`config.mk`:
```
export PLATFORM = ihp-sg13g2
export DESIGN_NAME = pipe_id_ex_flat
export DESIGN_NICKNAME = d
export VERILOG_FILES = /design/src/rtl/pipe_id_ex_if.sv /design/src/rtl/pipe_id_ex.sv /design/src/flat_wrapper.sv
export SDC_FILE = /design/constraint.sdc
export NUM_CORES = 1
export LEC_CHECK = 0
export BUFFER_PORTS_ARGS = -buffer_cell sg13g2_buf_4
export CORE_MARGIN = 25
export CORE_UTILIZATION = 50
export DETAILED_ROUTE_END_ITERATION = 10
export GPL_ROUTABILITY_DRIVEN = 0
export GPL_TIMING_DRIVEN = 0
export MAX_ROUTING_LAYER = Metal4
export PLACE_DENSITY_LB_ADDON = 0.12
export SYNTH_ARGS = -nofsm -noshare
export SYNTH_HDL_FRONTEND = slang
export SYNTH_SLANG_ARGS = --single-unit
export TNS_END_PERCENT = 5
```
`constraint.sdc`:
```
create_clock -name clk -period 3.5 [get_ports clk]
set_input_delay 0.35 -clock clk [delete_from_list [all_inputs] [get_ports clk]]
set_output_delay 0.35 -clock clk [all_outputs]
set_load 0.1 [all_outputs]
```
`src/rtl/pipe_id_ex_if.sv`:
```
// pipe_id_ex_if: ID-side inputs, MEM/WB forwarding sources and EX-side outputs of the ID/EX stage
interface pipe_id_ex_if #(parameter int CTRL_W = 12);
  logic              id_valid;
  logic [31:0]       id_pc;
  logic [4:0]        id_rs;
  logic [4:0]        id_rt;
  logic              id_use_rs;
  logic              id_use_rt;
  logic [31:0]       id_rdata1;
  logic [31:0]       id_rdata2;
  logic [31:0]       id_imm;
  logic [4:0]        id_wdst;
  logic              id_reg_we;
  logic              id_mem_rd;
  logic [CTRL_W-1:0] id_ctrl;
  logic              flush;
  logic              ex_stall;
  logic              mem_we;
  logic [4:0]        mem_dst;
  logic [31:0]       mem_result;
  logic              wb_we;
  logic [4:0]        wb_dst;
  logic [31:0]       wb_data;
  logic              stall_id;
  logic              ex_valid;
  logic              ex_reg_we;
  logic              ex_mem_rd;
  logic [31:0]       ex_pc;
  logic [31:0]       ex_imm;
  logic [4:0]        ex_rs;
  logic [4:0]        ex_rt;
  logic [4:0]        ex_wdst;
  logic [CTRL_W-1:0] ex_ctrl;
  logic [31:0]       ex_op1;
  logic [31:0]       ex_op2;
  logic [1:0]        fwd_sel1;
  logic [1:0]        fwd_sel2;
  modport master (
    output id_valid, id_pc, id_rs, id_rt, id_use_rs, id_use_rt, id_rdata1, id_rdata2,
           id_imm, id_wdst, id_reg_we, id_mem_rd, id_ctrl, flush, ex_stall,
           mem_we, mem_dst, mem_result, wb_we, wb_dst, wb_data,
    input  stall_id, ex_valid, ex_reg_we, ex_mem_rd, ex_pc, ex_imm, ex_rs, ex_rt,
           ex_wdst, ex_ctrl, ex_op1, ex_op2, fwd_sel1, fwd_sel2
  );
  modport slave (
    input  id_valid, id_pc, id_rs, id_rt, id_use_rs, id_use_rt, id_rdata1, id_rdata2,
           id_imm, id_wdst, id_reg_we, id_mem_rd, id_ctrl, flush, ex_stall,
           mem_we, mem_dst, mem_result, wb_we, wb_dst, wb_data,
    output stall_id, ex_valid, ex_reg_we, ex_mem_rd, ex_pc, ex_imm, ex_rs, ex_rt,
           ex_wdst, ex_ctrl, ex_op1, ex_op2, fwd_sel1, fwd_sel2
  );
endinterface

```
`src/rtl/pipe_id_ex.sv`:
```
// pipe_id_ex: ID/EX pipeline register with MEM/WB operand forwarding, load-use bubbles, hold and flush
module pipe_id_ex #(parameter int CTRL_W = 12) (
  input logic   clk,
  input logic   rst_n,
  pipe_id_ex_if.slave p
);
  logic              valid_q, valid_d;
  logic              reg_we_q, reg_we_d;
  logic              mem_rd_q, mem_rd_d;
  logic [31:0]       pc_q, pc_d;
  logic [31:0]       imm_q, imm_d;
  logic [4:0]        rs_q, rs_d;
  logic [4:0]        rt_q, rt_d;
  logic [4:0]        wdst_q, wdst_d;
  logic [CTRL_W-1:0] ctrl_q, ctrl_d;
  logic [31:0]       op1_q, op1_d;
  logic [31:0]       op2_q, op2_d;
  logic              haz;
  logic              hold;
  logic              bub;
  logic [1:0]        sel1;
  logic [1:0]        sel2;
  logic [31:0]       op1;
  logic [31:0]       op2;
  // load in EX whose destination is read by the ID instruction
  always_comb begin
    haz = valid_q & mem_rd_q & reg_we_q & (wdst_q != 5'd0) & p.id_valid &
          ((p.id_use_rs & (p.id_rs == wdst_q)) | (p.id_use_rt & (p.id_rt == wdst_q)));
    hold = p.ex_stall;
    bub = p.flush | haz | ~p.id_valid;
  end
  // operand forwarding: $0 never forwards, MEM beats WB
  always_comb begin
    sel1 = (rs_q == 5'd0) ? 2'b00 : (p.mem_we && p.mem_dst == rs_q) ? 2'b01 :
           (p.wb_we && p.wb_dst == rs_q) ? 2'b10 : 2'b00;
    sel2 = (rt_q == 5'd0) ? 2'b00 : (p.mem_we && p.mem_dst == rt_q) ? 2'b01 :
           (p.wb_we && p.wb_dst == rt_q) ? 2'b10 : 2'b00;
    op1 = (sel1 == 2'b01) ? p.mem_result : (sel1 == 2'b10) ? p.wb_data : op1_q;
    op2 = (sel2 == 2'b01) ? p.mem_result : (sel2 == 2'b10) ? p.wb_data : op2_q;
  end
  // next state: hold (refreshing operands with forwarded values), else bubble, else capture
  always_comb begin
    valid_d  = hold ? valid_q  : bub ? 1'b0 : 1'b1;
    reg_we_d = hold ? reg_we_q : bub ? 1'b0 : p.id_reg_we;
    mem_rd_d = hold ? mem_rd_q : bub ? 1'b0 : p.id_mem_rd;
    pc_d     = hold ? pc_q     : bub ? 32'd0 : p.id_pc;
    imm_d    = hold ? imm_q    : bub ? 32'd0 : p.id_imm;
    rs_d     = hold ? rs_q     : bub ? 5'd0 : p.id_rs;
    rt_d     = hold ? rt_q     : bub ? 5'd0 : p.id_rt;
    wdst_d   = hold ? wdst_q   : bub ? 5'd0 : p.id_wdst;
    ctrl_d   = hold ? ctrl_q   : bub ? '0 : p.id_ctrl;
    op1_d    = hold ? op1      : bub ? 32'd0 : p.id_rdata1;
    op2_d    = hold ? op2      : bub ? 32'd0 : p.id_rdata2;
  end
  // pipeline register, async reset discards the held instruction
  always_ff @(posedge clk or negedge rst_n) begin
    if (!rst_n) begin
      valid_q  <= 1'b0;
      reg_we_q <= 1'b0;
      mem_rd_q <= 1'b0;
      pc_q     <= 32'd0;
      imm_q    <= 32'd0;
      rs_q     <= 5'd0;
      rt_q     <= 5'd0;
      wdst_q   <= 5'd0;
      ctrl_q   <= '0;
      op1_q    <= 32'd0;
      op2_q    <= 32'd0;
    end else begin
      valid_q  <= valid_d;
      reg_we_q <= reg_we_d;
      mem_rd_q <= mem_rd_d;
      pc_q     <= pc_d;
      imm_q    <= imm_d;
      rs_q     <= rs_d;
      rt_q     <= rt_d;
      wdst_q   <= wdst_d;
      ctrl_q   <= ctrl_d;
      op1_q    <= op1_d;
      op2_q    <= op2_d;
    end
  end
  assign p.stall_id  = p.ex_stall | (haz & ~p.flush);
  assign p.ex_valid  = valid_q;
  assign p.ex_reg_we = reg_we_q;
  assign p.ex_mem_rd = mem_rd_q;
  assign p.ex_pc     = pc_q;
  assign p.ex_imm    = imm_q;
  assign p.ex_rs     = rs_q;
  assign p.ex_rt     = rt_q;
  assign p.ex_wdst   = wdst_q;
  assign p.ex_ctrl   = ctrl_q;
  assign p.ex_op1    = op1;
  assign p.ex_op2    = op2;
  assign p.fwd_sel1  = sel1;
  assign p.fwd_sel2  = sel2;
endmodule

```
`src/flat_wrapper.sv`:
```
// flat-port wrapper written by rule: the top's interface ports become plain ports
module pipe_id_ex_flat 
#(parameter int CTRL_W = 12)
  (clk, rst_n, p_id_valid, p_id_pc, p_id_rs, p_id_rt, p_id_use_rs, p_id_use_rt, p_id_rdata1, p_id_rdata2, p_id_imm, p_id_wdst, p_id_reg_we, p_id_mem_rd, p_id_ctrl, p_flush, p_ex_stall, p_mem_we, p_mem_dst, p_mem_result, p_wb_we, p_wb_dst, p_wb_data, p_stall_id, p_ex_valid, p_ex_reg_we, p_ex_mem_rd, p_ex_pc, p_ex_imm, p_ex_rs, p_ex_rt, p_ex_wdst, p_ex_ctrl, p_ex_op1, p_ex_op2, p_fwd_sel1, p_fwd_sel2);
  pipe_id_ex_if #(.CTRL_W(CTRL_W)) p_i ();
  input logic clk;
  input logic rst_n;
  input wire logic [$bits(p_i.id_valid)-1:0] p_id_valid;
  input wire logic [$bits(p_i.id_pc)-1:0] p_id_pc;
  input wire logic [$bits(p_i.id_rs)-1:0] p_id_rs;
  input wire logic [$bits(p_i.id_rt)-1:0] p_id_rt;
  input wire logic [$bits(p_i.id_use_rs)-1:0] p_id_use_rs;
  input wire logic [$bits(p_i.id_use_rt)-1:0] p_id_use_rt;
  input wire logic [$bits(p_i.id_rdata1)-1:0] p_id_rdata1;
  input wire logic [$bits(p_i.id_rdata2)-1:0] p_id_rdata2;
  input wire logic [$bits(p_i.id_imm)-1:0] p_id_imm;
  input wire logic [$bits(p_i.id_wdst)-1:0] p_id_wdst;
  input wire logic [$bits(p_i.id_reg_we)-1:0] p_id_reg_we;
  input wire logic [$bits(p_i.id_mem_rd)-1:0] p_id_mem_rd;
  input wire logic [$bits(p_i.id_ctrl)-1:0] p_id_ctrl;
  input wire logic [$bits(p_i.flush)-1:0] p_flush;
  input wire logic [$bits(p_i.ex_stall)-1:0] p_ex_stall;
  input wire logic [$bits(p_i.mem_we)-1:0] p_mem_we;
  input wire logic [$bits(p_i.mem_dst)-1:0] p_mem_dst;
  input wire logic [$bits(p_i.mem_result)-1:0] p_mem_result;
  input wire logic [$bits(p_i.wb_we)-1:0] p_wb_we;
  input wire logic [$bits(p_i.wb_dst)-1:0] p_wb_dst;
  input wire logic [$bits(p_i.wb_data)-1:0] p_wb_data;
  output wire logic [$bits(p_i.stall_id)-1:0] p_stall_id;
  output wire logic [$bits(p_i.ex_valid)-1:0] p_ex_valid;
  output wire logic [$bits(p_i.ex_reg_we)-1:0] p_ex_reg_we;
  output wire logic [$bits(p_i.ex_mem_rd)-1:0] p_ex_mem_rd;
  output wire logic [$bits(p_i.ex_pc)-1:0] p_ex_pc;
  output wire logic [$bits(p_i.ex_imm)-1:0] p_ex_imm;
  output wire logic [$bits(p_i.ex_rs)-1:0] p_ex_rs;
  output wire logic [$bits(p_i.ex_rt)-1:0] p_ex_rt;
  output wire logic [$bits(p_i.ex_wdst)-1:0] p_ex_wdst;
  output wire logic [$bits(p_i.ex_ctrl)-1:0] p_ex_ctrl;
  output wire logic [$bits(p_i.ex_op1)-1:0] p_ex_op1;
  output wire logic [$bits(p_i.ex_op2)-1:0] p_ex_op2;
  output wire logic [$bits(p_i.fwd_sel1)-1:0] p_fwd_sel1;
  output wire logic [$bits(p_i.fwd_sel2)-1:0] p_fwd_sel2;
  assign p_i.id_valid = p_id_valid;
  assign p_i.id_pc = p_id_pc;
  assign p_i.id_rs = p_id_rs;
  assign p_i.id_rt = p_id_rt;
  assign p_i.id_use_rs = p_id_use_rs;
  assign p_i.id_use_rt = p_id_use_rt;
  assign p_i.id_rdata1 = p_id_rdata1;
  assign p_i.id_rdata2 = p_id_rdata2;
  assign p_i.id_imm = p_id_imm;
  assign p_i.id_wdst = p_id_wdst;
  assign p_i.id_reg_we = p_id_reg_we;
  assign p_i.id_mem_rd = p_id_mem_rd;
  assign p_i.id_ctrl = p_id_ctrl;
  assign p_i.flush = p_flush;
  assign p_i.ex_stall = p_ex_stall;
  assign p_i.mem_we = p_mem_we;
  assign p_i.mem_dst = p_mem_dst;
  assign p_i.mem_result = p_mem_result;
  assign p_i.wb_we = p_wb_we;
  assign p_i.wb_dst = p_wb_dst;
  assign p_i.wb_data = p_wb_data;
  assign p_stall_id = p_i.stall_id;
  assign p_ex_valid = p_i.ex_valid;
  assign p_ex_reg_we = p_i.ex_reg_we;
  assign p_ex_mem_rd = p_i.ex_mem_rd;
  assign p_ex_pc = p_i.ex_pc;
  assign p_ex_imm = p_i.ex_imm;
  assign p_ex_rs = p_i.ex_rs;
  assign p_ex_rt = p_i.ex_rt;
  assign p_ex_wdst = p_i.ex_wdst;
  assign p_ex_ctrl = p_i.ex_ctrl;
  assign p_ex_op1 = p_i.ex_op1;
  assign p_ex_op2 = p_i.ex_op2;
  assign p_fwd_sel1 = p_i.fwd_sel1;
  assign p_fwd_sel2 = p_i.fwd_sel2;
  pipe_id_ex #(.CTRL_W(CTRL_W)) u_core (.clk(clk), .rst_n(rst_n), .p(p_i));
endmodule
```
==> results of run 1 <==
power by group:
group / internal [mW] / switching (mW)
clock network: 1.36 / 0.641
logic: 0.358 / 0.701
registers: 2.58 / 0.0426
total: 4.30 / 1.38
final timing paths:
kind	cells past startpoint	end	slack (ns)
setup / recovery	10	p_ex_op1[23]	0.91
hold / removal	3	u_core.p.ex_imm[0]	0.15
setup reg to reg	11	u_core.p.ex_ctrl[5]	1.12
hold reg to reg	2	u_core.p.ex_imm[27]	0.29
max in group asynchronous	6	u_core.p.ex_pc[6]	2.25
min in group asynchronous	3	u_core.p.ex_imm[24]	0.49
critical path: cells and delay by family, from the launching register on:
family                 cells  cell delay [ns]
buffers and inverters      6             1.03
flip-flops                 1             0.24
AND/OR/NAND/NOR            3             0.38
AO/OA/AOI/OAI              1             0.22
per-layer routing:
| metal | wire length (µm) | GRT usage | up-vias | part of all wire |
|---|---|---|---|---|
| Metal1 | - | - | 4680 | - |
| Metal3 | 24900 | 0.224 | 367 | 0.45 |
| Metal4 | 2780 | 0.00454 | 0 | 0.051 |
| Metal5 | 0 | - | - | 0 |
| Metal2 | 27100 | 0.346 | 4596 | 0.49 |
synthesized netlist by cell type, types with 6 or more instances:
library cell    n  share of area
inv_1         165          0.058
nand3_1        34          0.020
nand3b_1       32          0.026
buf_8           8          0.012
a221oi_1       33          0.031
a21o_1         33          0.027
xnor2_1         7         0.0066
buf_4           7         0.0066
xor2_1         21          0.020
o21ai_1        95          0.056
nor4_1          7         0.0049
dfrbpq_1      158           0.50
nand2_1       194          0.091
nor3_1         33          0.019
buf_2          14         0.0082
a22oi_1        67          0.047
buf_1          48          0.022
nor2_1         66          0.031
and2_1          6         0.0035
flip-flops by register name (all words and copies together) (netlist names):
name / flops
u_core.p.ex_mem_rd: 1
u_core.p.ex_wdst: 5
u_core.p.ex_valid: 1
u_core.p.ex_ctrl: 12
u_core.p.ex_imm: 32
u_core.op1_q: 32
u_core.op2_q: 32
u_core.p.ex_reg_we: 1
u_core.p.ex_pc: 32
u_core.p.ex_rt: 5
u_core.p.ex_rs: 5
cells by family after synthesis:
logic type	after synthesis	synth area share
XOR/XNOR	28	0.0262
AO/OA/AOI/OAI	231	0.162
flip-flops	158	0.499
buffers and inverters	242	0.107
AND/OR/NAND/NOR	385	0.205
cell type report:
class                      count  area [µm²]  share of cell area
inverter                     165         898              0.0381
clock buffer                  49        1500              0.0639
timing repair buffer         497        6520               0.277
sequential                   158        7740               0.329
clock inverter                 2        10.9            0.000462
multi-input combinational    644        6110               0.259
buffer                        77         766              0.0325
through the flow:
stage               power, mW   util  instance area (µm²)  instances
detailed placement       3.70  0.721                22000       1541
global route             5.82  0.771                23500       1592
CTS                      5.68  0.771                23500       1592
floorplan                3.25      -                15500       1044
global placement         3.66  0.698                21300       1445
finish                   5.68  0.771                23500       1592
==> results.cfg, run 1 <==
[sta]
fin_crit_sh = 0.741
post-route-min-period_ns = 2.59
slew_viol_final = 0
setup_viol_count_final = 0
fin_setup_tns_ns = 0
fin_ws_ns = 0.906
grt_setup_unrepaired = false
max_freq_ghz = 0.386
worstMarginPinSlew_ns = 0.565
hold_viol = 0
timing.hold.ws_ns = 0.148
maxSlewHeadroom = 0.775
drv_fanout = 1
skew_ns = 0.00685

[synthesis]
synth_cells = 1044
ys_seq_area_frac = 0.499
ys_types = 28
syn_nets = 1284
synth_seq_cells = 158
yosysWarnings = 1
avgSynthCellArea_um2 = 14.9
syn_area_um2 = 15500
synthFlopType = dfrbpq_1

[power_and_ir_drop]
power_leakage_nw = 659
ir_drop_mv = 5.22
p_per_area_nw_per_um2 = 241

[hold_path]
holdCritStartpoint = p_id_imm[0]
hold_path.class = in2reg

[global_route]
antenna_found_initial = 0
grt-ovfl-total = 0
grt_first_pass_wirelength_um = 78700
grt_pass1_vias = 9812
grt_max_degree = 17
track_usage = 0.194

[worst_setup_path]
crit_arrival_ns = 2.24
reg2reg_from = u_core.p.ex_wdst[1]
slowest_delay_ns = 0.25
path_cells = nor4_1, nor2b_1, buf_2, buf_8, buf_1, buf_1, buf_1, nor2_1, a221oi_1, buf_4
crit_path_frequent_cell = buf_1
critPathLaunchType = flop
crit_type = reg2out
end_kind = output port
slowest_stage = buf_4
cp_max_fo = 8
crit_start = u_core.p.ex_rs[3]
cp.required_ns = 3.15

[clock_tree]
clkSlewWorstSetupHoldPaths_ns = 0.03
cts_buffers = 49
root_buffer = buf_8
cts_tree = done
hold_buffers = 0
post-cts-setup-buffer-count = 0
clock_path_buffers = 3
clk_latency_ns = 0.37
cts_resized = 0
htreeDepth = 5
clock_sinks = 158

[detailed_routing]
num_vias = 9643
firstDrtPassIters = 5
wirelength_um = 54800
detail-route-antenna-nets = 0
drt_iter0_markers = 708
viasPerCell = 6.06
wl_per_cell_um = 34.4
drc = 0

[die]
core_area_um2 = 30500
fp.dieW_um = 226
dieArea_um2 = 51100
die_h_um = 226
tap_cells = 0
rows = 46
io_pins = 403
initial_core_util = 0.508

[layout]
insertedDiodeCount = 0
syn2layout_area_growth_pct = 51.8
fill_cells = 1305
final_cell_mix = buf_4, nand2_1, inv_1
fin_nets = 1832
final_common_cell = buf_4
layout-drive-gt1-share = 0.303

[run_status]
violations = max-fanout violations
status = complete, but fails checks

[place]
io_buffers = 401
pre_cts_slack_ns = 0.958
post-dp-hpwl_um = 45500

[run]
max_cap_violations = 0
(Power assumes the default switching activity.)
==> run 2, diff against run 1 <==
Settings changed: CORE_UTILIZATION 50 to 45.
Clock period 3.5 ns to 2.2 ns, I/O delays scaled along.
==> run 2 against run 1 <==
  * The flow still finishes with violations (max-fanout violations)
  * Flip-flop and latch count stayed put
  * Via count is 5.0% higher
  * Die area is 8.6% higher
  * Non-clock buffer count is 95 higher
  * Critical path depth is 8 higher
  * Global-route usage is 0.88 points lower
  * Clock skew is 0.00052 ns higher
  * Sequential power is 60% higher
  * Setup slack worse by 0.89 ns
  * Highest routed layer unchanged
==> results.cfg, run 2 (same netlist as run 1, synthesis figures left out) <==
[die]
io_pins = 403
core_area_um2 = 33500
initial_core_util = 0.463
fp.dieW_um = 236
rows = 48
die_h_um = 236
dieArea_um2 = 55500
tap_cells = 0

[global_route]
grt_max_degree = 17
grt.metal2_usage = 0.328
track_usage = 0.185
busiest_layer = Metal2
grt_pass1_vias = 10228
grt_use_metal4 = 0.00498
antenna_found_initial = 0
grt-ovfl-total = 0
grt_first_pass_wirelength_um = 81300
use_metal3 = 0.215

[worst_setup_path]
critPathBufInv = 12
cpLargestDelayFamily = buffers and inverters
critPathLaunchType = flop
crit_path_frequent_cell = buf_1
cp.required_ns = 2.45
slowest_delay_ns = 0.20
end_kind = flop
slowest_stage = dfrbpq_2
path_cells = xor2_1, nor4_2, nand3_1, buf_8, a21o_1, buf_8, buf_8, buf_16, a221oi_1, buf_2, buf_1, buf_1, buf_1, buf_1, buf_1, buf_1, buf_1, a21o_1
cp_max_fo = 8
crit_type = reg2reg
crit_arrival_ns = 2.44

[clock_tree]
clkSlewWorstSetupHoldPaths_ns = 0.03
clock_sinks = 158
clk_latency_ns = 0.37
root_buffer = buf_8
clock_path_buffers = 3
cts_tree = done
cts_buffers = 49
htreeDepth = 5

[layout]
fin_nets = 1927
layout-drive-gt1-share = 0.321
insertedDiodeCount = 0
syn2layout_area_growth_pct = 62.9
final_cell_mix = buf_4, nand2_1, inv_1
final_common_cell = buf_4

[sta]
grt_setup_unrepaired = true
slew_viol_final = 0
setup_viol_count_final = 0
max_freq_ghz = 0.458
timing.hold.ws_ns = 0.0218
skew_ns = 0.00737
drv_fanout = 1
fin_setup_tns_ns = 0
fin_crit_sh = 0.993
hold_viol = 0
post-route-min-period_ns = 2.18
maxSlewHeadroom = 0.715
worstMarginPinSlew_ns = 0.714

[detailed_routing]
detail-route-antenna-nets = 0
wl_per_cell_um = 34.7
wirelength_um = 58700
drc = 0
firstDrtPassIters = 4
drt_iter0_markers = 616
viasPerCell = 6.00
num_vias = 10127

[place]
post-dp-hpwl_um = 45500
io_buffers = 401

[power_and_ir_drop]
p_clk_frac = 0.345
combPwrFrac = 0.203
swShare = 0.244
p_switching_mw = 2.26
p_per_area_nw_per_um2 = 366
power.share.sequential = 0.452
intPower_mw = 6.99
power_leakage_nw = 778
ir_drop_mv = 13.5

[run_status]
violations = max-fanout violations
status = complete, but fails checks

[hold_path]
hold_path.class = in2reg

[run]
max_cap_violations = 0
==> run 2: cell types whose count changed in the layout (fill, tap and decap cells not counted), moves of 4 or more <==
cell,before,now
buf_16,16,20
dfrbpq_2,0,9
buf_8,41,77
buf_4,408,385
dfrbpq_1,158,149
nor4_2,1,5
nor4_1,7,3
buf_1,144,162
buf_2,14,40
dlygate4sd3_1,0,36
==> run 2: layout make-up <==
| type | instances | area [µm²] |
|---|---|---|
| Multi-Input combinational cell | 644 | 6160 |
| Inverter | 165 | 898 |
| Fill cell | 1426 | 8270 |
| Clock inverter | 2 | 10.9 |
| Sequential cell | 158 | 7760 |
| Buffer | 76 | 813 |
| Timing Repair Buffer | 593 | 8110 |
| Clock buffer | 51 | 1520 |
==> run 2: worst paths after layout <==
path / start / endpoint / depth (start not counted) / slack, ns
hold reg to reg: u_core.p.ex_imm[19] / u_core.p.ex_imm[19] / 2 / 0.29
hold / removal: p_id_imm[24] / u_core.p.ex_imm[24] / 3 / 0.02
max in group asynchronous: rst_n / u_core.p.ex_pc[10] / 5 / 1.07
setup / recovery: u_core.p.ex_rs[4] / u_core.op1_q[14] / 18 / 0.02
setup reg to reg: u_core.p.ex_rs[4] / u_core.op1_q[14] / 18 / 0.02
min in group asynchronous: rst_n / u_core.p.ex_imm[26] / 3 / 0.43
==> run 2: power by group through the flow <==
stage               Combinational [mW]  Clock, mW  Sequential (mW)
floorplan                        0.656          0             4.51
global placement                  1.62          0             4.21
detailed placement                1.68          0             4.21
CTS                               1.80       3.19             4.18
global route                      1.96       3.33             4.19
finish                            1.88       3.19             4.18
==> run 2: stage by stage <==
stage	total power, mW	cell area, µm²	util	setup WS, ns	cells
after global placement	5.83	21300	0.636	0.264	1445
after floorplan	5.17	15500	-	-0.311	1044
after detailed placement	5.89	22000	0.657	-0.161	1539
after global routing	9.48	25300	0.753	-0.132	1689
after CTS	9.16	24600	0.733	-0.0278	1644
final	9.25	25300	0.753	0.0153	1689
==> run 2: what timing repair did <==
| action | 4_1_cts | 5_1_grt |
|---|---|---|
| hold endpoints to repair | 33 | 3 |
| setup buffers | 19 | 43 |
| gates resized for setup | 51 | 48 |
| hold buffers | 33 | 3 |
| setup endpoints to repair | 79 | 82 |
| pin swaps | 19 | 22 |
==> run 2: metal layers <==
layer	routed length, µm	up-vias
Metal5	0	-
Metal4	3450	0
Metal3	26400	423
Metal2	28800	4845
Metal1	-	4859
==> run 2: worst register-to-register path: stages, from the launching register on <==
cell and delay, ns:
dfrbpq_2 0.20, xor2_1 0.11, nor4_2 0.16, nand3_1 0.19
buf_8 0.13, a21o_1 0.13, buf_8 0.09, buf_8 0.08
buf_16 0.08, a221oi_1 0.16, buf_2 0.13, buf_1 0.08
buf_1 0.08, buf_1 0.07, buf_1 0.07, buf_1 0.08
buf_1 0.08, buf_1 0.07, a21o_1 0.10
==> run 3, diff against run 2 <==
Settings changed: CORE_MARGIN 25 to unset.
==> run 3 against run 2 <==
  * The flow still finishes with violations (max-fanout violations)
  * Die area decreased by 12%
  * Flip-flop and latch count unchanged
  * Count of clock-buffer cells in the layout unchanged
  * Critical path depth decreased by 8
  * Combinational power decreased by 2%
  * Largest cell class unchanged
==> results.cfg, run 3 (same netlist as run 1, synthesis figures left out) <==
[layout]
finalInstanceArea_um2 = 24900
syn2layout_area_growth_pct = 60.3
layout-drive-gt1-share = 0.324
utilization = 0.740
final_common_cell = buf_4
insertedDiodeCount = 0
fill_cells = 1490
final_cell_mix = buf_4, nand2_1, inv_1
fin_nets = 1893

[power_and_ir_drop]
power_mw = 9.19
power_leakage_nw = 799
p_per_area_nw_per_um2 = 369
ir_drop_mv = 11.5

[sta]
slew_viol_final = 0
post-route-min-period_ns = 2.14
fin_ws_ns = 0.0584
setup_viol_count_final = 0
max_freq_ghz = 0.467
maxSlewHeadroom = 0.748
skew_ns = 0.00830
grt_setup_unrepaired = true
hold_viol = 0
drv_fanout = 1
worstMarginPinSlew_ns = 0.632
fin_crit_sh = 0.973

[detailed_routing]
detail-route-antenna-nets = 0
drt_iter0_markers = 560
firstDrtPassIters = 5
wl_metal4_um = 3150
viasPerCell = 5.97
wirelength_um = 54100
num_vias = 9878
wl_metal3_um = 24300
wl_metal2_um = 26700
wl_per_cell_um = 32.7
drc = 0

[worst_setup_path]
critPathLaunchType = flop
cp_max_fo = 8
rrSetupSlack_ns = 0.07
reg2reg_from = u_core.p.ex_rs[3]
reg2reg_to = u_core.op1_q[20]
crit_start = u_core.p.ex_rs[3]
cp.required_ns = 1.98
worst-r2r-cell-count = 18
crit_arrival_ns = 1.92
cp-endpoint = p_ex_op1[21]
crit_type = reg2out
end_kind = output port

[global_route]
grt_max_degree = 17
track_usage = 0.198
grt-ovfl-total = 0
antenna_found_initial = 0
grt_pass1_vias = 9991
grt_first_pass_wirelength_um = 77400

[die]
die_h_um = 221
fp.dieW_um = 221
io_pins = 403
rows = 48
tap_cells = 0
initial_core_util = 0.461
core_area_um2 = 33600
dieArea_um2 = 48700

[clock_tree]
clock_sinks = 158
clk_latency_ns = 0.37
cts_buffers = 49
htreeDepth = 5
root_buffer = buf_8
cts_tree = done
clkSlewWorstSetupHoldPaths_ns = 0.03
clock_path_buffers = 3

[run_status]
status = complete, but fails checks
violations = max-fanout violations

[place]
post-dp-hpwl_um = 42800
placed_area_um2 = 22000
pre_cts_slack_ns = 0.129
io_buffers = 401

[run]
max_cap_violations = 0

[hold_path]
hold_path.class = in2reg
run 3: how the worst min path moves through the flow:
stage                          endpoint                 from  cells past startpoint  slack, ns
floorplan               u_core.op2_q[0]      u_core.op2_q[0]                      2       0.29
global placement    u_core.p.ex_imm[28]  u_core.p.ex_imm[28]                      2       0.28
detailed placement  u_core.p.ex_imm[22]  u_core.p.ex_imm[22]                      2       0.28
CTS                   u_core.p.ex_pc[7]           p_id_pc[7]                      3     0.0003
global route        u_core.p.ex_imm[20]         p_id_imm[20]                      3    0.00004
finish                u_core.p.ex_pc[5]           p_id_pc[5]                      3       0.02
run 3: report_power, final:
part,switching (mW),total [mW],internal (mW)
registers,0.0689,4.18,4.11
clock network,1.00,3.17,2.17
logic,1.14,1.84,0.692
total,2.22,9.19,6.97
run 3: cell type report:
type | instances | area (µm²) | area share
Sequential cell | 158 | 7750 | 0.312
Timing Repair Buffer | 558 | 7740 | 0.311
Multi-Input combinational cell | 644 | 6130 | 0.246
Clock buffer | 51 | 1520 | 0.0611
Inverter | 165 | 898 | 0.0361
Buffer | 77 | 816 | 0.0328
Clock inverter | 2 | 10.9 | 0.000438
run 3: worst max-delay path, cell delays in order (launching register included):
cell and delay, ns:
dfrbpq_2 0.22, nor4_1 0.16, nor2b_1 0.13, buf_2 0.12, buf_8 0.09, buf_4 0.12
buf_2 0.12, buf_4 0.14, nor2_1 0.05, a221oi_1 0.22, buf_8 0.18
run 3: timing repair:
action | CTS | global route
pin swaps | 26 | 25
setup buffers | 31 | 10
hold buffers | 18 | 4
resized for setup | 52 | 36
endpoints found under the hold margin | 18 | 4
endpoints found under the setup margin | 54 | 59
run 3: layer usage:
layer / track usage / vias up / part of all wire
Metal1: - / 4793 / -
Metal5: - / - / 0
Metal3: 0.227 / 407 / 0.45
Metal2: 0.350 / 4678 / 0.49
Metal4: 0.0108 / 0 / 0.058
run 3: metrics by stage:
stage | setup TNS [ns] | hold slack, ns | instances
floorplan | -12.82 | 0.295 | 1044
global placement | 0 | 0.280 | 1445
detailed placement | 0 | 0.285 | 1539
CTS | 0 | 0.000338 | 1641
global route | -1.70 | 0.0000351 | 1655
finish | 0 | 0.0204 | 1655
